This design was run with modified .lib files in place of the original ASAP7 PDK's. Gate delays, capacitances and power were changed (see the excerpt below), so these are not the results of the original ASAP7. The PDK's .lef, .gds and wire RC files are unchanged.

==> src/rtl/timing_control_unit.sv <==
// timing_control_unit: sequence-counter control, fetch/indirect strobes and run/halt flip-flop
module timing_control_unit #(
  parameter int SC_WIDTH = 4
) (
  input  logic                     CLK,
  input  logic                     reset,
  input  logic [SC_WIDTH-1:0]      COUNT,
  input  logic [15:0]              IR,
  input  logic                     START,
  output logic                     SC_INC,
  output logic                     SC_CLR,
  output logic [2**SC_WIDTH-1:0]   T,
  output logic [7:0]               D,
  output logic                     I,
  output logic                     RUN,
  output logic                     AR_LD,
  output logic                     IR_LD,
  output logic                     PC_INC,
  output logic [2:0]               BUS_SEL
);
  localparam int TW = 2**SC_WIDTH;
  logic          r_run;
  logic [7:0]    r_d;
  logic          r_i;
  logic [TW-1:0] w_t;
  logic          w_end;
  logic          w_hlt;
  logic          w_ill;
  logic          w_ind;
  logic          w_unused;
  assign w_unused = ^IR[11:1];
  // decode timing, end-of-instruction, halt and indirect conditions
  always_comb begin
    w_t   = r_run ? TW'(1) << COUNT : '0;
    w_ill = r_run && (COUNT > SC_WIDTH'(6));
    w_end = (w_t[3] & r_d[7])
          | (w_t[5] & (r_d[0] | r_d[1] | r_d[2] | r_d[5]))
          | (w_t[4] & (r_d[3] | r_d[4]))
          | (w_t[6] & r_d[6]);
    w_hlt = w_t[3] & r_d[7] & ~r_i & IR[0];
    w_ind = w_t[3] & ~r_d[7] & r_i;
  end
  // counter controls and fetch/indirect strobes; idle parks the counter at 0
  always_comb begin
    SC_CLR  = ~r_run | w_end | w_ill;
    SC_INC  = r_run & ~SC_CLR;
    AR_LD   = w_t[0] | w_t[2] | w_ind;
    IR_LD   = w_t[1];
    PC_INC  = w_t[1];
    BUS_SEL = w_t[0] ? 3'd2 : w_t[1] ? 3'd7 : w_t[2] ? 3'd5 : w_ind ? 3'd7 : 3'd0;
  end
  // start-stop flip-flop: halt overrides start
  always_ff @(posedge CLK or posedge reset) begin
    if (reset) r_run <= 1'b0;
    else if (w_hlt) r_run <= 1'b0;
    else if (START && !r_run) r_run <= 1'b1;
  end
  // opcode and indirect bit captured at the end of T2, held until the next T2
  always_ff @(posedge CLK or posedge reset) begin
    if (reset) begin
      r_d <= 8'h00;
      r_i <= 1'b0;
    end else if (w_t[2]) begin
      r_d <= 8'(1) << IR[14:12];
      r_i <= IR[15];
    end
  end
  assign T   = w_t;
  assign D   = r_d;
  assign I   = r_i;
  assign RUN = r_run;
endmodule

==> config.mk <==
export PLATFORM = asap7
export DESIGN_NAME = timing_control_unit
export DESIGN_NICKNAME = d
export VERILOG_FILES = /design/src/rtl/timing_control_unit.sv
export SDC_FILE = /design/constraint.sdc
export NUM_CORES = 1
export LEC_CHECK = 0
export BUFFER_PORTS_ARGS = -buffer_cell BUFx2_ASAP7_75t_R
export CORE_UTILIZATION = 44
export CORNER = TC
export DETAILED_ROUTE_END_ITERATION = 7
export PLACE_DENSITY = 0.86
export SLEW_MARGIN = 20
export SYNTH_ARGS = -nofsm -noshare
export SYNTH_HDL_FRONTEND = slang
export SYNTH_SLANG_ARGS = --single-unit
export TC_NLDM_LIB_FILES = /design/modified/asap7sc7p5t_AO_RVT_TT_nldm_211120.lib /design/modified/asap7sc7p5t_INVBUF_RVT_TT_nldm_220122.lib /design/modified/asap7sc7p5t_OA_RVT_TT_nldm_211120.lib /design/modified/asap7sc7p5t_SIMPLE_RVT_TT_nldm_211120.lib /design/modified/asap7sc7p5t_SEQ_RVT_TT_nldm_220123.lib
==> constraint.sdc <==
# times in ps, capacitances in fF
create_clock -name CLK -period 204 [get_ports CLK]
set_input_delay 40.8 -clock CLK [delete_from_list [all_inputs] [get_ports CLK]]
set_output_delay 40.8 -clock CLK [all_outputs]
set_load 5 [all_outputs]
==> asap7_excerpts/config.mk <==
# Excerpt of asap7/config.mk
# A value set with ?= is a default, which the design's own settings replace.
export DONT_USE_CELLS          = *x1p*_ASAP7* *xp*_ASAP7*
export DONT_USE_CELLS          += SDF* ICG*
export IO_PLACER_H             ?= M4
export IO_PLACER_V             ?= M5
export PLACE_DENSITY ?= 0.60
export MIN_ROUTING_LAYER       ?= M2
export MIN_CLK_ROUTING_LAYER   ?= M4
export MAX_ROUTING_LAYER       ?= M7
==> asap7_excerpts/tech.lef <==
# Excerpt of asap7/lef/asap7_tech_1x_201209.lef
LAYER M2
  TYPE ROUTING ;
  DIRECTION HORIZONTAL ;
  WIDTH 0.018 ;
  PITCH 0.045 0.036 ;
END M2
LAYER M3
  TYPE ROUTING ;
  DIRECTION VERTICAL ;
  PITCH 0.036 ;
  WIDTH 0.018 ;
END M3
LAYER M4
  TYPE ROUTING ;
  DIRECTION HORIZONTAL ;
  PITCH 0.048 ;
  WIDTH 0.024 ;
END M4
LAYER M5
  TYPE ROUTING ;
  DIRECTION VERTICAL ;
  PITCH 0.048 ;
  WIDTH 0.024 ;
END M5
LAYER M6
  TYPE ROUTING ;
  DIRECTION HORIZONTAL ;
  PITCH 0.064 ;
  WIDTH 0.032 ;
END M6
LAYER M7
  TYPE ROUTING ;
  DIRECTION VERTICAL ;
  PITCH 0.064 ;
  WIDTH 0.032 ;
  TYPE ROUTING ;
  DIRECTION VERTICAL ;
END M7
# Excerpt of asap7/lef/asap7sc7p5t_28_R_1x_220121a.lef
SITE asap7sc7p5t
  CLASS CORE ;
  SIZE 0.054 BY 0.270 ;
END asap7sc7p5t
==> asap7_excerpts/setRC.tcl <==
# Excerpt of asap7/setRC.tcl
# Resistance in kohm and capacitance in fF, per um of wire. Final timing uses extracted values instead.
set_layer_rc -layer M2 -resistance 4.62311E-02 -capacitance 1.84542E-01
set_layer_rc -layer M3 -resistance 3.63251E-02 -capacitance 1.53955E-01
set_layer_rc -layer M4 -resistance 2.03083E-02 -capacitance 1.89434E-01
set_layer_rc -layer M5 -resistance 1.93005E-02 -capacitance 1.71593E-01
set_layer_rc -layer M6 -resistance 1.18619E-02 -capacitance 1.76146E-01
set_layer_rc -layer M7 -resistance 1.25311E-02 -capacitance 1.47030E-01
set_wire_rc -signal -resistance 3.23151E-02 -capacitance 1.73323E-01
set_wire_rc -clock -resistance 5.13971E-02 -capacitance 1.44549E-01
==> asap7_excerpts/modified/cells.lib <==
/* modified .lib (not the original values) */
/* An excerpt, not the whole library; the values are the modified ones that the flow read. It holds,
   for a selection of cell families, the type with the most total area after synthesis. Some cells
   of the worst setup path after layout are included. Delay tables are given for some arcs of that
   path, cut to the rows and columns near its slews and loads. Further tables are examples, with
   their first few index points only. All files have the units and conditions of the first. Other
   cells, attributes and tables are omitted. */
/* /design/modified/asap7sc7p5t_AO_RVT_TT_nldm_211120.lib (modified) */
library (asap7sc7p5t_AO_RVT_TT_nldm_211120) {
  delay_model : table_lookup;
  capacitive_load_unit (1,ff);
  leakage_power_unit : "1pW";
  time_unit : "1ps";
  voltage_unit : "1V";
  nom_voltage : 0.7;
  lu_table_template (delay_template_7x7_x1) {
    variable_1 : input_net_transition;
    variable_2 : total_output_net_capacitance;
  }
  cell (AO21x1_ASAP7_75t_R) {
    area : 0.08748;
    leakage_power () {
      value : 190.493;
    }
    pin (Y) {
      direction : output;
      function : "(A1 * A2) + (B)";
      timing () {
        related_pin : "A1";
        timing_sense : positive_unate;
        timing_type : combinational;
        cell_rise (delay_template_7x7_x1) {
          index_1 ("5, 10, 20");
          index_2 ("0.72, 1.44, 2.88");
          values ( \
            "9.92881, 11.8776, 15.4187", \
            "10.5886, 12.5364, 16.0743", \
            "11.8004, 13.7503, 17.2954" \
          );
        }
      }
    }
    pin (A1) {
      direction : input;
      capacitance : 0.478181;
      rise_capacitance : 0.478181;
      fall_capacitance : 0.470832;
    }
    pin (A2) {
      direction : input;
      capacitance : 0.490217;
      rise_capacitance : 0.490217;
      fall_capacitance : 0.489865;
    }
    pin (B) {
      direction : input;
      capacitance : 0.490834;
      rise_capacitance : 0.485479;
      fall_capacitance : 0.490834;
    }
  }
}
/* /design/modified/asap7sc7p5t_INVBUF_RVT_TT_nldm_220122.lib (modified) */
library (asap7sc7p5t_INVBUF_RVT_TT_nldm_211120) {
  lu_table_template (delay_template_7x7_x1) {
    variable_1 : input_net_transition;
    variable_2 : total_output_net_capacitance;
  }
  power_lut_template (power_template_7x7_x1) {
    variable_1 : input_transition_time;
    variable_2 : total_output_net_capacitance;
  }
  cell (BUFx2_ASAP7_75t_R) {
    area : 0.0729;
    leakage_power () {
      value : 242.838;
    }
    pin (Y) {
      direction : output;
      function : "A";
      timing () {
        related_pin : "A";
        timing_sense : positive_unate;
        timing_type : combinational;
        cell_rise (delay_template_7x7_x1) {
          index_1 ("5, 10, 20");
          index_2 ("2.88, 5.76, 11.52");
          values ( \
            "11.2721, 14.5978, 20.9648", \
            "12.2228, 15.6095, 21.9386", \
            "14.0333, 17.3443, 23.6719" \
          );
        }
      }
      internal_power () {
        related_pin : "A";
        rise_power (power_template_7x7_x1) {
          index_1 ("5, 10, 20");
          index_2 ("1.44, 2.88");
          values ( \
            "0.279807, 0.293187", \
            "0.273938, 0.286208", \
            "0.261723, 0.269556" \
          );
        }
      }
    }
    pin (A) {
      direction : input;
      capacitance : 0.491537;
      rise_capacitance : 0.491537;
      fall_capacitance : 0.491492;
    }
  }
  cell (INVx1_ASAP7_75t_R) {
    area : 0.04374;
    leakage_power () {
      value : 75.715;
    }
    pin (Y) {
      direction : output;
      function : "!A";
      internal_power () {
        related_pin : "A";
        rise_power (power_template_7x7_x1) {
          index_1 ("5, 10, 20");
          index_2 ("0.72, 1.44, 2.88");
          values ( \
            "0.147107, 0.150956, 0.153556", \
            "0.140647, 0.144278, 0.14539", \
            "0.138382, 0.140677, 0.14524" \
          );
        }
      }
    }
    pin (A) {
      direction : input;
      capacitance : 0.607529;
      rise_capacitance : 0.607529;
      fall_capacitance : 0.607254;
    }
  }
  cell (INVx5_ASAP7_75t_R) {
    area : 0.10206;
    pin (Y) {
      direction : output;
      function : "!A";
      timing () {
        related_pin : "A";
        timing_sense : negative_unate;
        timing_type : combinational;
        cell_rise (delay_template_7x7_x1) {
          index_1 ("20, 40");
          index_2 ("5.76, 11.52, 23.04");
          values ( \
            "8.58829, 11.7746, 17.524", \
            "11.6011, 15.9206, 22.3916" \
          );
        }
      }
    }
    pin (A) {
      direction : input;
      capacitance : 2.84934;
      rise_capacitance : 2.84881;
      fall_capacitance : 2.84934;
    }
  }
}
/* /design/modified/asap7sc7p5t_OA_RVT_TT_nldm_211120.lib (modified) */
library (asap7sc7p5t_OA_RVT_TT_nldm_211120) {
  lu_table_template (delay_template_7x7_x1) {
    variable_1 : input_net_transition;
    variable_2 : total_output_net_capacitance;
  }
  cell (OAI21x1_ASAP7_75t_R) {
    area : 0.11664;
    leakage_power () {
      value : 396.441;
    }
    pin (Y) {
      direction : output;
      function : "(!A1 * !A2) + (!B)";
      timing () {
        related_pin : "A1";
        timing_sense : negative_unate;
        timing_type : combinational;
        cell_rise (delay_template_7x7_x1) {
          index_1 ("5, 10");
          index_2 ("0.72, 1.44, 2.88");
          values ( \
            "9.09181, 11.5996, 16.5767", \
            "10.4268, 12.9598, 17.9683" \
          );
        }
      }
    }
    pin (A1) {
      direction : input;
      capacitance : 0.812052;
      rise_capacitance : 0.812052;
      fall_capacitance : 0.800847;
    }
    pin (A2) {
      direction : input;
      capacitance : 0.695323;
      rise_capacitance : 0.695323;
      fall_capacitance : 0.695268;
    }
    pin (B) {
      direction : input;
      capacitance : 0.913004;
      rise_capacitance : 0.911442;
      fall_capacitance : 0.913004;
    }
  }
}
/* /design/modified/asap7sc7p5t_SIMPLE_RVT_TT_nldm_211120.lib (modified) */
library (asap7sc7p5t_SIMPLE_RVT_TT_nldm_211120) {
  lu_table_template (delay_template_7x7_x1) {
    variable_1 : input_net_transition;
    variable_2 : total_output_net_capacitance;
  }
  cell (AND4x1_ASAP7_75t_R) {
    area : 0.10206;
    leakage_power () {
      value : 135.428;
    }
    pin (Y) {
      direction : output;
      function : "(A * B * C * D)";
      timing () {
        related_pin : "A";
        timing_sense : positive_unate;
        timing_type : combinational;
        cell_rise (delay_template_7x7_x1) {
          index_1 ("5, 10, 20");
          index_2 ("0.72, 1.44");
          values ( \
            "23.5104, 27.1929", \
            "24.5181, 28.232", \
            "26.8509, 30.5294" \
          );
        }
      }
    }
    pin (A) {
      direction : input;
      capacitance : 0.64219;
      rise_capacitance : 0.64094;
      fall_capacitance : 0.64219;
    }
    pin (B) {
      direction : input;
      capacitance : 0.596723;
      rise_capacitance : 0.596723;
      fall_capacitance : 0.584463;
    }
    pin (C) {
      direction : input;
      capacitance : 0.593248;
      rise_capacitance : 0.593248;
      fall_capacitance : 0.578977;
    }
    pin (D) {
      direction : input;
      capacitance : 0.613201;
      rise_capacitance : 0.613201;
      fall_capacitance : 0.599186;
    }
  }
  cell (NAND2x1_ASAP7_75t_R) {
    area : 0.08748;
    leakage_power () {
      value : 120.431;
    }
    pin (Y) {
      direction : output;
      function : "(!A) + (!B)";
      timing () {
        related_pin : "A";
        timing_sense : negative_unate;
        timing_type : combinational;
        cell_rise (delay_template_7x7_x1) {
          index_1 ("5, 10");
          index_2 ("0.72, 1.44");
          values ( \
            "8.40545, 10.8065", \
            "9.79493, 12.2747" \
          );
        }
      }
    }
    pin (A) {
      direction : input;
      capacitance : 0.930772;
      rise_capacitance : 0.930772;
      fall_capacitance : 0.896733;
    }
    pin (B) {
      direction : input;
      capacitance : 0.930911;
      rise_capacitance : 0.929512;
      fall_capacitance : 0.930911;
    }
  }
  cell (NOR2x1_ASAP7_75t_R) {
    area : 0.08748;
    leakage_power () {
      value : 167.408;
    }
    pin (Y) {
      direction : output;
      function : "(!A * !B)";
      timing () {
        related_pin : "A";
        timing_sense : negative_unate;
        timing_type : combinational;
        cell_rise (delay_template_7x7_x1) {
          index_1 ("5, 10");
          index_2 ("0.72, 1.44");
          values ( \
            "5.22283, 6.80169", \
            "6.06898, 7.66029" \
          );
        }
      }
    }
    pin (A) {
      direction : input;
      capacitance : 0.951292;
      rise_capacitance : 0.915556;
      fall_capacitance : 0.951292;
    }
    pin (B) {
      direction : input;
      capacitance : 0.966321;
      rise_capacitance : 0.966321;
      fall_capacitance : 0.963974;
    }
  }
  cell (OR2x2_ASAP7_75t_R) {
    area : 0.08748;
    pin (Y) {
      direction : output;
      function : "(A) + (B)";
      timing () {
        related_pin : "A";
        timing_sense : positive_unate;
        timing_type : combinational;
        cell_rise (delay_template_7x7_x1) {
          index_1 ("10, 20");
          index_2 ("1.44, 2.88, 5.76");
          values ( \
            "12.8975, 15.0547, 18.8972", \
            "15.0405, 17.1698, 21.0108" \
          );
        }
      }
    }
    pin (A) {
      direction : input;
      capacitance : 0.359769;
      rise_capacitance : 0.351775;
      fall_capacitance : 0.359769;
    }
    pin (B) {
      direction : input;
      capacitance : 0.369742;
      rise_capacitance : 0.369742;
      fall_capacitance : 0.368887;
    }
  }
  cell (OR4x1_ASAP7_75t_R) {
    area : 0.10206;
    leakage_power () {
      value : 176.766;
    }
    pin (Y) {
      direction : output;
      function : "(A) + (B) + (C) + (D)";
    }
    pin (A) {
      direction : input;
      capacitance : 0.423284;
      rise_capacitance : 0.423284;
      fall_capacitance : 0.420674;
    }
    pin (B) {
      direction : input;
      capacitance : 0.391817;
      rise_capacitance : 0.384163;
      fall_capacitance : 0.391817;
    }
    pin (C) {
      direction : input;
      capacitance : 0.388922;
      rise_capacitance : 0.381291;
      fall_capacitance : 0.388922;
    }
    pin (D) {
      direction : input;
      capacitance : 0.402735;
      rise_capacitance : 0.393902;
      fall_capacitance : 0.402735;
    }
  }
  cell (TIEHIx1_ASAP7_75t_R) {
    area : 0.04374;
    leakage_power () {
      value : 1.2451;
    }
    pin (H) {
      direction : output;
      function : "1";
    }
  }
}
/* /design/modified/asap7sc7p5t_SEQ_RVT_TT_nldm_220123.lib (modified) */
library (asap7sc7p5t_SEQ_RVT_TT_nldm_220123) {
  lu_table_template (delay_template_7x7) {
    variable_1 : input_net_transition;
    variable_2 : total_output_net_capacitance;
  }
  power_lut_template (passive_power_template_7x1) {
    variable_1 : input_transition_time;
  }
  cell (DFFASRHQNx1_ASAP7_75t_R) {
    area : 0.37908;
    leakage_power () {
      value : 429.947;
    }
    pin (QN) {
      direction : output;
      function : "IQN";
      timing () {
        related_pin : "CLK";
        timing_sense : non_unate;
        timing_type : rising_edge;
        cell_fall (delay_template_7x7) {
          index_1 ("10, 20, 40");
          index_2 ("0.72, 1.44, 2.88");
          values ( \
            "36.1986, 40.1048, 46.1934", \
            "38.4481, 42.3553, 48.4452", \
            "42.2389, 46.1509, 52.2425" \
          );
        }
      }
    }
    pin (CLK) {
      direction : input;
      capacitance : 0.481415;
      rise_capacitance : 0.481415;
      fall_capacitance : 0.47954;
      internal_power () {
        when : "(!D * !RESETN * !SETN * !QN)";
        rise_power (passive_power_template_7x1) {
          index_1 ("5, 10");
          values ( \
            "0.440573, 0.435778" \
          );
        }
      }
    }
    pin (D) {
      direction : input;
      capacitance : 0.584146;
      rise_capacitance : 0.584146;
      fall_capacitance : 0.581105;
    }
    pin (RESETN) {
      direction : input;
      capacitance : 0.769382;
      rise_capacitance : 0.769382;
      fall_capacitance : 0.766817;
    }
    pin (SETN) {
      direction : input;
      capacitance : 1.12263;
      rise_capacitance : 1.12033;
      fall_capacitance : 1.12263;
    }
    ff (IQN,IQNN) {
      clear : "!SETN";
      clocked_on : "CLK";
      next_state : "!D";
      preset : "!RESETN";
    }
  }
}
The following results are with the modified .lib, not the original.
# == Cells and area after synthesis, for the excerpt's cell types ==
# synth_cells_by_type
lib_cell,n,total_area_um2
DFFASRHQNx1,10,3.791
INVx1,19,0.831
BUFx2,10,0.729
AND4x1,7,0.714
NOR2x1,8,0.700
OAI21x1,5,0.583
OR4x1,4,0.408
AO21x1,4,0.350
NAND2x1,3,0.262
OR2x2,3,0.262
INVx5,1,0.102
TIEHIx1,1,0.044
types not in the excerpt (13),29,3.178
all cells,104,11.956

# == Cell delays on the worst setup path of the routed design ==
# Loads are pin plus wire capacitance. Wire resistance can move a delay away from a plain table lookup.
# layout_path_start
path_kind,register -> output
launch_clk_at_ps,20.6
# layout_arcs
lib_cell,pins,edges,input_wire_delay_ps,input_transition_ps,fanout,output_load_fF,arc_delay_ps,out_arrival_ps
DFFASRHQNx1,CLK -> QN,rise -> fall,0.0,11.0,1,0.60,35.8,56.4
BUFx3,A -> Y,fall -> fall,0.0,13.2,6,4.21,12.7,69.1
OR3x1,A -> Y,fall -> fall,0.4,8.3,2,1.70,19.5,89.0
OR3x1,C -> Y,fall -> fall,0.1,12.0,2,3.79,26.3,115.4
INVx5,A -> Y,fall -> rise,0.7,21.6,11,8.17,9.5,125.6
OR2x2,A -> Y,rise -> rise,0.3,13.6,1,0.63,12.5,138.4
BUFx2,A -> Y,rise -> rise,0.0,4.8,1,5.13,13.6,152.0
# layout_capture
t_arrival_ps,152.5
required_time_ps,163.2
path_slack_ps,10.7

The following results are with the modified .lib, not the original.
==> out/metrics.cfg <==
[setup_path]
arrival_ps = 152
cp_slowest_cell = DFFASRHQNx1
cp_top_family = simple AND/OR/NAND/NOR gates
cp-start-kind = register
reg2regPathDepth = 6
critical_path.most_common_cell = OR3x1
r2r-end = D[6]
path_class = register to primary output
cpPeakStageDelay_ps = 36
worst-endpoint-required_ps = 163
crit_chain = BUFx3, OR3x1, OR3x1, INVx5, OR2x2, BUFx2
reg2reg_slack_ps = 49
crit_buf_inv = 3
crit-reg2reg-launch = RUN
critPathCaptureType = primary output
cp_max_fo = 11

[logic_synthesis]
async_flop_share = 1.00
syn_area_per_cell_um2 = 0.115
synth_top_area_frac = 0.317
synth_cell_types = 25
ys_seq_area_frac = 0.317
syn_area_um2 = 12.0
ys.flop_type = DFFASRHQNx1
yosys_register_bits = 10
yosys_warnings = 1
synth_area_leaders = DFFASRHQNx1, INVx1, BUFx2
syn_inst = 104
synth_common_cells = INVx1, BUFx2, DFFASRHQNx1
synth.most_common_cell = INVx1
yosys.area.top_type = DFFASRHQNx1

[global_route]
gr-total-overflow = 0
grt_pass1_vias = 1048
grtUsageTotal = 0.0633
grt_pass1_wl_um = 433
grt_max_degree = 12

[min_path]
hold_depth = 3
min_to = RUN
hold_class = primary input to register
min_from = START

[clocking]
cts_made_buffers = 3
cts-root-buf = BUFx2
h-tree-depth = 1
clock_latency_ps = 21
clk_pin_slew_worst_paths_ps = 11
cts_buffer_depth = 2
postCtsHoldBufs = 0
cts_tree = built
cts_num_sinks = 10

[sta]
clock_skew_ps = 1.11
finalSetupViolCount = 0
min_period_over_period = 0.947
post-route-min-period_ps = 193
timing.fmax_ghz = 5.17
hold_viol = 0
rsz0062_at_grt = false
max_slew_margin = 0.830
setup-tns-final_ps = 0
drv_slew = 0
worstMarginPinSlew_ps = 54.3

[finish]
nets = 179
n_antenna_cell = 0
syn_to_final_growth_pct = 36.2
final_layout_size_suffix_gt1_frac = 0.458
stdcell_count = 193

[pwr]
seqPwrFrac = 0.371
swShare = 0.298
clkPwrFrac = 0.237
p_per_area_nw_per_um2 = 15400
power_leakage_nw = 23.8
internal_power_uw = 176
peakVddDrop_v = 0.00561
comb_power_share = 0.392
switching_power_uw = 74.7

[placement]
dp_cells = 186
portBuffers = 45
hpwlAfterDp_um = 227
gp_congestion = 0.496

[drt]
vias = 1083
wirelength_um = 275
wl_m3_um = 131
drtAntennaViolNets = 0
drt_pass1_iterations = 1
first_iter_violations = 0
drc = 0
avgViaCountPerCell = 5.61
m4_length_um = 39
wl_per_cell_um = 1.42
wl_m2_um = 91

[floorplan]
die_w_um = 7.21
rows = 19
die_y_um = 7.21
coreArea_um2 = 26.6
start_util = 0.450
ios = 57
die_area_um2 = 52.0

[run]
drv_cap = 0

[status]
outcome = finished, final reports clean

per-layer routing:
metal | vias up | part of all wire | global-route usage
M1 | 426 | - | -
M2 | 551 | 0.33 | 0.124
M3 | 86 | 0.48 | 0.127
M4 | 20 | 0.14 | 0.0352
M5 | 0 | 0.044 | 0.0251
M6 | 0 | 0 | 0
M7 | - | 0 | 0
placed cells by master (no fill, tap or decap):
| cell | count |
|---|---|
| OR3x1 | 4 |
| INVx5 | 1 |
| BUFx4f | 1 |
| AO221x1 | 1 |
| INVx1 | 19 |
| AOI21x1 | 1 |
| AO21x1 | 4 |
| OR4x1 | 4 |
| AND4x1 | 7 |
| AND5x1 | 1 |
| OA211x2 | 2 |
| TIEHIx1 | 10 |
| OR2x2 | 3 |
| OA21x2 | 2 |
| NOR3x1 | 1 |
| NAND2x1 | 3 |
| AO21x2 | 3 |
| BUFx3 | 7 |
| AND3x1 | 6 |
| BUFx2 | 48 |
| NOR2x1 | 8 |
| AND2x2 | 4 |
| DFFASRHQNx1 | 10 |
| OAI21x1 | 5 |
power groups by stage:
stage               Sequential [mW]  Combinational [mW]  Clock (mW)
finish                       0.0931              0.0985      0.0594
global route                 0.0936               0.102      0.0623
CTS                          0.0933              0.0988      0.0604
detailed placement           0.0946              0.0985           0
global placement             0.0943              0.0977           0
floorplan                    0.0935              0.0744           0
how the worst max path moves through the flow:
| stage | endpoint | slack [ps] | depth (start not counted) | startpoint |
|---|---|---|---|---|
| finish | AR_LD | 11 | 6 | RUN |
| global route | AR_LD | 7 | 6 | RUN |
| CTS | AR_LD | 0.9 | 5 | RUN |
| detailed placement | SC_INC | 16 | 6 | COUNT[0] |
| global placement | SC_INC | 17 | 6 | COUNT[0] |
| floorplan | SC_INC | 13 | 6 | COUNT[0] |
layout make-up:
class / count / area [µm²]
clock buffer: 4 / 0.335
tie: 10 / 0.437
sequential: 10 / 3.79
inverter: 20 / 0.933
multi-input combinational: 59 / 5.79
timing repair buffer: 52 / 3.89
fill: 175 / 10.3
tap: 38 / 1.11
sequential cells by signal, summed over array words and instances (netlist names):
signal / count
RUN: 1
D: 8
I: 1
cells by family (layout without fill, tap and decap cells):
logic type	after synthesis	after routing	synth area share
other	1	10	0.00366
buffers and inverters	34	76	0.195
DFF	10	10	0.317
AOI/OAI and AO/OA	18	18	0.162
and+or+nand+nor	41	41	0.322
through the flow:
step | total power, mW | area (µm²) | util | hold WS (ps) | setup slack, ps
2_1_floorplan | 0.168 | 12.3 | - | 38.0 | 13.3
3_3_place_gp | 0.192 | 15.7 | 0.590 | 39.8 | 17.1
3_5_place_dp | 0.193 | 15.7 | 0.590 | 41.0 | 16.2
4_1_cts | 0.253 | 16.0 | 0.603 | 28.1 | 0.884
5_1_grt | 0.258 | 16.3 | 0.612 | 27.7 | 7.26
6_report | 0.251 | 16.3 | 0.612 | 28.3 | 10.7
tightest hold or removal path: stages:
cell     delay, ps
BUFx2            8
INVx1            4
AOI21x1          5
what timing repair did:
action	CTS	global route
endpoints found under the setup margin	0	4
setup buffers	0	3
gates resized for setup	0	0
Power figures use the tool's default switching activity.
